--- config.mk ---
export PLATFORM = ihp-sg13g2
export DESIGN_NAME = cipo_combined_phase_selector
export DESIGN_NICKNAME = d
export VERILOG_FILES = /design/src/rtl/cipo_pkg.sv /design/src/rtl/cipo_word_extractor.sv /design/src/rtl/cipo_combined_phase_selector.sv
export SDC_FILE = /design/constraint.sdc
export NUM_CORES = 1
export LEC_CHECK = 0
export BUFFER_PORTS_ARGS = -buffer_cell sg13g2_buf_2
export CORE_UTILIZATION = 54
export DETAILED_ROUTE_END_ITERATION = 8
export PLACE_DENSITY = 0.82
export SLEW_MARGIN = 20
export SYNTH_ARGS = -nofsm -noshare
export SYNTH_HDL_FRONTEND = slang
export SYNTH_SLANG_ARGS = --single-unit
--- constraint.sdc ---
create_clock -name clk -period 1.25 [get_ports clk]
set_input_delay 0.125 -clock clk [delete_from_list [all_inputs] [get_ports clk]]
set_output_delay 0.125 -clock clk [all_outputs]
set_load 0.01 [all_outputs]
--- src/rtl/cipo_pkg.sv ---
// Shared constants and types for recovering DDR CIPO words from the 4x oversampled capture.
package cipo_pkg;

    localparam int NUM_SAMPLES = 74;
    localparam int WORD_BITS   = 16;
    localparam int OVERSAMPLE  = 4;
    localparam int MAX_PHASE   = 11;
    localparam int DDR_OFFSET  = 2;
    localparam int OFFSET_BITS = 7;

    typedef logic [NUM_SAMPLES-1:0] oversample_t;
    typedef logic [WORD_BITS-1:0]   cipo_word_t;
    typedef logic [OFFSET_BITS-1:0] sample_offset_t;

    // Phases past MAX_PHASE would push the B word's last sample beyond the capture.
    function automatic logic [3:0] saturate_phase(input logic [3:0] phase);
        if (phase > 4'(MAX_PHASE)) begin
            return 4'(MAX_PHASE);
        end
        return phase;
    endfunction

endpackage

--- src/rtl/cipo_word_extractor.sv ---
// Picks one 16-bit word out of the oversampled capture: every OVERSAMPLE-th sample from start, MSB first.
module cipo_word_extractor
    import cipo_pkg::*;
(
    input  oversample_t    samples,
    input  sample_offset_t start,
    output cipo_word_t     word
);

    oversample_t shifted;

    // Shifting first keeps all later selects constant and in range.
    always_comb begin
        shifted = samples >> start;
        word    = '0;
        for (int k = 0; k < WORD_BITS; k++) begin
            word[WORD_BITS-1-k] = shifted[OVERSAMPLE*k];
        end
    end

endmodule

--- src/rtl/cipo_combined_phase_selector.sv ---
// Recovers the A and B DDR register words from one 4x oversampled CIPO line at a selectable phase.
module cipo_combined_phase_selector
    import cipo_pkg::*;
(
    input  logic        clk,
    input  logic        rst,
    input  logic [3:0]  phase_select,
    input  logic [73:0] CIPO4x,
    output logic [31:0] CIPO
);

    logic [3:0]     phase_eff;
    sample_offset_t offset_a;
    sample_offset_t offset_b;
    cipo_word_t     word_a;
    cipo_word_t     word_b;

    always_comb begin
        phase_eff = saturate_phase(phase_select);
        offset_a  = sample_offset_t'(phase_eff);
        offset_b  = offset_a + sample_offset_t'(DDR_OFFSET);
    end

    cipo_word_extractor u_extract_a (
        .samples (CIPO4x),
        .start   (offset_a),
        .word    (word_a)
    );

    // B is sampled half an SCLK period after A.
    cipo_word_extractor u_extract_b (
        .samples (CIPO4x),
        .start   (offset_b),
        .word    (word_b)
    );

    always_ff @(posedge clk or posedge rst) begin
        if (rst) begin
            CIPO <= '0;
        end else begin
            CIPO <= {word_b, word_a};
        end
    end

endmodule

==> results.tsv, run 1 <==
metric	value	unit
critical-path maximum fanout	8	
number of global-route vias before repair	3531	
nets	642	
post-cts repair resize count	0	
starting utilization of the core area	0.570	
leakage power of the design	240	nW
endpoint arrival time on the critical path	1.11	ns
number of buffers created by CTS	9	
unrepaired setup endpoints after global routing	false	
mean cell area of the mapped netlist	14.0	um^2
Flop pwr share	0.540	
clock net sink count	32	
count of input and output buffers	111	
cell area after synthesis	5760	um^2
share of total power in combinational logic	0.289	
Metal3 layer usage reported by global route	0.155	
number of cells on the worst hold path	3	
# rows	26	
DRT Wirelength	14.3	mm
placed insts	551	
number of H-tree levels	3	
maximum capacitance violations	0	
ANT nets after route	0	
wire length on Metal2	7.28	mm
final std cells w/o fill	560	
pins over their fanout limit	0	
first-pass GRT wire length	22.7	mm
outcome	complete, no violations	
Largest register FFs	32	
most used routing layer	Metal2	
relative contribution of the clock network to total power	0.172	
Max-slew headroom	0.911	
area growth from synthesis to layout	18.7	%
highest ir drop seen on vdd	7.02	mV
weighted congestion at the end of routability-driven global placement	0.557	
TritonCTS clock tree	built	
portion of the clock cycle consumed by the worst path in the final layout	0.813	
initial drt markers	342	
hold-fix buffer count after cts	0	
Post CTS Setup Buffer Count	0	
CP Launch Point	phase_select[1]	
number of pins with negative max-slew slack in the final report	0	
routed wire length on Metal3	6.38	mm
antenna violations before repair	0	
top register by number of flip-flops	CIPO	
I/O pin count	112	
HP Start	CIPO4x[49]	
gr ovfl total	0	
actual transition at the worst max-transition pin	0.222	ns
Crit. End Element	flop	
Post-Synthesis Cells	412	
sequential cell area fraction in the yosys report	0.272	
floorplan die height	138	um
Clock Root Buffer	sg13g2_buf_4	
net count of the mapped netlist	492	
Tap Cells	0	
Metal4 GRT Util	0	
sum of negative setup slack	0	ns
Startpoint Class	input port	
FMAX	984	MHz
switching part of the total power	0.240	
Synth Warn #	1	
HPWL after detailed placement	12.3	mm
post-route cell area	6830	um^2
core footprint	10100	um^2
worst hold path class	in2reg	
clock-pin slew of the registers on the worst-case setup and hold paths	0.03	ns
Primary FF master, synth	sg13g2_dfrbpq_1	
GRT Metal2 Usage	0.269	
Placement Cell Area	6700	um^2
worst hold endpoint	CIPO[22]$_DFF_PP0_	
total Metal4 wirelength after detailed routing	666	um
Synth cell types	30	
internal power contribution	0.00213	W
number of search-and-repair iterations in the first detailed-routing pass	5	
floorplan die width	138	um
largest net degree at the start of global routing	9	
number of vias in the routed layout	3495	
registers with the most flip-flops	CIPO (32)	
Routed WL per cell	25.6	um
post-detailed-route via-to-cell ratio	6.24	
number of hold violations in the final report	0	
share of post-route cells with drive strength above 1	0.295	
Clock Path Buffers	2	
sw power	0.000675	W
worst path required time	1.34	ns
register bit count reported by yosys	32	
final antenna diode count	0	
category of the most critical setup path	in2reg	
Die ar.	19100	um^2
setup violation total in the final timing report	0	
power density relative to cell area	411	nW/um^2
final worst path period need	1.02	ns
total global routing track utilization	0.102	
DRC violations left	0	
## kinds of logic (layout without fill, tap and decap cells)
group | count (synthesis) | count (layout) | share of synthesized area
flops | 32 | 32 | 0.272
compound gates | 118 | 118 | 0.215
buf+inv | 47 | 195 | 0.125
simple gates | 187 | 187 | 0.289
mux | 28 | 28 | 0.0987
## routing by layer
layer,up-vias,part of all wire
Metal1,1780,-
Metal2,1551,0.51
Metal3,160,0.45
Metal4,4,0.046
Metal5,-,0.00077
## power by group through the flow
stage / sequential, W / clock (W) / combinational [W]
floorplan: 0.00155 / 0 / 0.000486
global placement: 0.00152 / 0 / 0.000788
detailed placement: 0.00153 / 0 / 0.000806
CTS: 0.00151 / 0.000493 / 0.000808
global route: 0.00152 / 0.000544 / 0.000893
finish: 0.00151 / 0.000482 / 0.000810
## Yosys cell counts (all sizes together) (8+ instances only)
cell type / instances / area share
nor2: 90 / 0.12
o21ai: 47 / 0.074
buf: 35 / 0.11
a21oi: 34 / 0.056
dfrbpq: 32 / 0.27
mux2: 25 / 0.079
nor3: 24 / 0.055
nand2: 23 / 0.029
nand2b: 23 / 0.036
a221oi: 22 / 0.055
a22oi: 12 / 0.023
inv: 11 / 0.011
or2: 8 / 0.013
## worst max-delay path, cell delays in order
cell and delay [ns]:
sg13g2_buf_2 0.08, sg13g2_buf_2 0.11, sg13g2_buf_1 0.15, sg13g2_buf_1 0.19, sg13g2_nand2b_1 0.09, sg13g2_o21ai_1 0.07
sg13g2_a221oi_1 0.11, sg13g2_a221oi_1 0.12, sg13g2_inv_1 0.06
## worst max path at each step
stage | depth (start not counted) | endpoint
detailed placement | 9 | CIPO[0]$_DFF_PP0_
global placement | 8 | CIPO[1]$_DFF_PP0_
floorplan | 8 | CIPO[6]$_DFF_PP0_
finish | 9 | CIPO[0]$_DFF_PP0_
global route | 7 | CIPO[22]$_DFF_PP0_
CTS | 9 | CIPO[0]$_DFF_PP0_
## layout make-up
cell class | instances | area (um^2)
clock buffers | 9 | 131
flip-flops and latches | 32 | 1570
multi-input cells | 333 | 3470
inverters | 11 | 61.7
repair buffers | 175 | 1600
fillers | 566 | 3270
## cell usage in the layout (no fill, tap or decap), drive strengths merged
| master | count |
|---|---|
| dfrbpq | 32 |
| mux2 | 25 |
| buf | 184 |
| a21o | 3 |
| or2 | 8 |
| nand2 | 23 |
| nand2b | 23 |
| nand3b | 1 |
| nor2b | 6 |
| nor4 | 2 |
| a22oi | 12 |
| nor3 | 24 |
| a21oi | 34 |
| o21ai | 47 |
| nand3 | 5 |
| nor2 | 90 |
| a221oi | 22 |
| and3 | 1 |
| and2 | 4 |
| inv | 11 |
| mux4 | 3 |
## stage by stage
stage	total power, W	utilization	setup WS [ns]	hold slack [ns]
4_1_cts	0.00282	0.676	0.256	0.153
3_3_place_gp	0.00231	0.664	0.0623	0.345
6_report	0.00281	0.676	0.234	0.158
3_5_place_dp	0.00233	0.664	0.0374	0.353
2_1_floorplan	0.00204	-	0.335	0.244
5_1_grt	0.00296	0.676	0.141	0.152
No activity file was read; power rests on OpenSTA's default activity.
==> inputs of run 2 (changes only) <==
Settings changed: CORE_UTILIZATION 54 to 49, PLACE_DENSITY 0.82 to 0.79.
Clock period 1.25 ns to 0.9 ns, I/O delays scaled along.
==> run 2 against run 1 <==
  * Clock-buffer cell count unchanged
  * Utilization is 2.1 points lower
  * Global-route usage hardly changed
  * Wire length grew 10%
  * First-iteration DRC count decreased by 17%
  * Combinational power up 57%
  * Critical path depth did not move
  * Setup slack got worse by 0.23 ns
  * Critical endpoint is now CIPO[13]$_DFF_PP0_
==> results.tsv, run 2 (same netlist as run 1, synthesis figures left out) <==
metric	value	unit	change
outcome	complete, no violations		
registers with the most flip-flops	CIPO (32)		
first-pass GRT wire length	23.9	mm	+5.3%
total global routing track utilization	0.103		+0.000407
nets	701		+9.2%
power density relative to cell area	541	nW/um^2	+32%
Die ar.	20600	um^2	+7.6%
relative contribution of the clock network to total power	0.167		-0.005
share of post-route cells with drive strength above 1	0.305		+0.0107
starting utilization of the core area	0.503		-0.0666
share of total power in combinational logic	0.314		+0.025
Routed WL per cell	25.5	um	-0.26%
pins over their fanout limit	0		unchanged
number of buffers created by CTS	9		unchanged
slowest stage cell, crit path	sg13g2_nor3_2		
setup slack of the critical path after layout	0.000165	ns	-0.233 ns
Largest register FFs	32		unchanged
HPWL after detailed placement	13.3	mm	+8.5%
unrepaired setup endpoints after global routing	true		
Clock Root Buffer	sg13g2_buf_4		
leakage power of the design	296	nW	+23%
buffers and inverters on the worst path	4		-1
core footprint	11400	um^2	+13%
ordered list of cells on the worst path	buf_4, a22oi_1, buf_8, buf_8, buf_8, nor2_2, nor3_2, a221oi_1, a21oi_1		
weighted congestion at the end of routability-driven global placement	0.509		-8.5%
number of global-route vias before repair	3737		+5.8%
largest net degree at the start of global routing	9		unchanged
number of pins with negative max-slew slack in the final report	0		unchanged
sw power	0.000995	W	+47%
actual transition at the worst max-transition pin	0.228	ns	+0.00616 ns
category of the most critical setup path	in2reg		
Flop pwr share	0.519		-0.021
highest ir drop seen on vdd	13.5	mV	+92%
gr ovfl total	0		unchanged
total power	0.00406	W	+45%
setup violation total in the final timing report	0		unchanged
internal power contribution	0.00306	W	+44%
most common cell after layout, fill and taps aside	sg13g2_buf_2		
worst path required time	0.97	ns	-0.37 ns
post-detailed-route via-to-cell ratio	6.11		-2.2%
cell type group with the largest total delay on the critical path	compound AO/OA/AOI/OAI gates		
floorplan die height	143	um	+3.7%
DRC violations left	0		unchanged
clock-pin slew of the registers on the worst-case setup and hold paths	0.04	ns	about the same
I/O pin count	112		unchanged
clock net sink count	32		unchanged
portion of the clock cycle consumed by the worst path in the final layout	1.00		
largest stage delay on the critical path	0.14	ns	-0.05 ns
final antenna diode count	0		unchanged
final worst path period need	0.900	ns	
maximum capacitance violations	0		unchanged
highest-count cells in the layout ignoring fill and taps	sg13g2_buf_2 (119), sg13g2_buf_1 (88), sg13g2_nor2_1 (79)		
Hold Worst Slack	0.0831	ns	-0.0751 ns
final core area utilization	0.656		-0.0206
DRT Wirelength	15.8	mm	+10%
switching part of the total power	0.245		+0.00495
number of search-and-repair iterations in the first detailed-routing pass	5		unchanged
count of input and output buffers	111		unchanged
number of vias in the routed layout	3779		+8.1%
area growth from synthesis to layout	30.3	%	
critical-path maximum fanout	8		unchanged
TritonCTS clock tree	built		
most used cell along the critical path	sg13g2_buf_8		
top register by number of flip-flops	CIPO		
Crit. End Element	flop		
worst hold path class	in2reg		
number of hold violations in the final report	0		unchanged
Max-slew headroom	0.909		-0.00246
Tap Cells	0		unchanged
# rows	28		+7.7%
number of H-tree levels	3		unchanged
endpoint arrival time on the critical path	0.97	ns	-0.14 ns
Clock Path Buffers	2		unchanged
FMAX	1110	MHz	
ANT nets after route	0		unchanged
antenna violations before repair	0		unchanged
initial drt markers	285		-17%
floorplan die width	143	um	+3.7%
post-placement worst setup slack	-0.225	ns	-0.262 ns
sum of negative setup slack	0	ns	unchanged
Startpoint Class	input port		
==> run 2: what timing repair did <==
action,in CTS,in global routing
endpoints found under the setup margin,0,18
setup buffers,0,3
hold endpoints to repair,0,0
hold buffers,0,0
resized for setup,0,14
==> run 2: final cells by class <==
cell class                      instances  area (um^2)
Sequential cell                        32         1570
Multi-Input combinational cell        333         3490
Fill cell                             620         3930
Clock buffer                            9          131
Timing Repair Buffer                  234         2250
Inverter                               11         61.7
==> run 2: worst paths after layout <==
path,start,endpoint,depth (start not counted)
min,CIPO4x[37],CIPO[25]$_DFF_PP0_,3
min in group asynchronous,rst,CIPO[28]$_DFF_PP0_,2
max in group asynchronous,rst,CIPO[3]$_DFF_PP0_,3
max,phase_select[1],CIPO[13]$_DFF_PP0_,9
==> run 2: layer usage <==
metal | vias to the layer above | GRT usage | wire length [um]
Metal5 | - | 0 | 20
Metal4 | 2 | 0.00182 | 830
Metal3 | 171 | 0.158 | 6760
Metal2 | 1713 | 0.263 | 8190
Metal1 | 1893 | - | -
==> run 2: power groups by stage <==
stage | combinational [W] | sequential [W] | clock (W)
after floorplan | 0.000675 | 0.00216 | 0
after global placement | 0.00118 | 0.00212 | 0
after detailed placement | 0.00122 | 0.00212 | 0
after CTS | 0.00123 | 0.00211 | 0.000698
after global routing | 0.00138 | 0.00212 | 0.000758
final | 0.00127 | 0.00211 | 0.000677
==> run 2: stage by stage <==
stage | instance area [um^2] | cells
6_report | 7500 | 619
5_1_grt | 7500 | 619
4_1_cts | 7370 | 616
3_5_place_dp | 7240 | 607
3_3_place_gp | 7240 | 607
2_1_floorplan | 5760 | 412
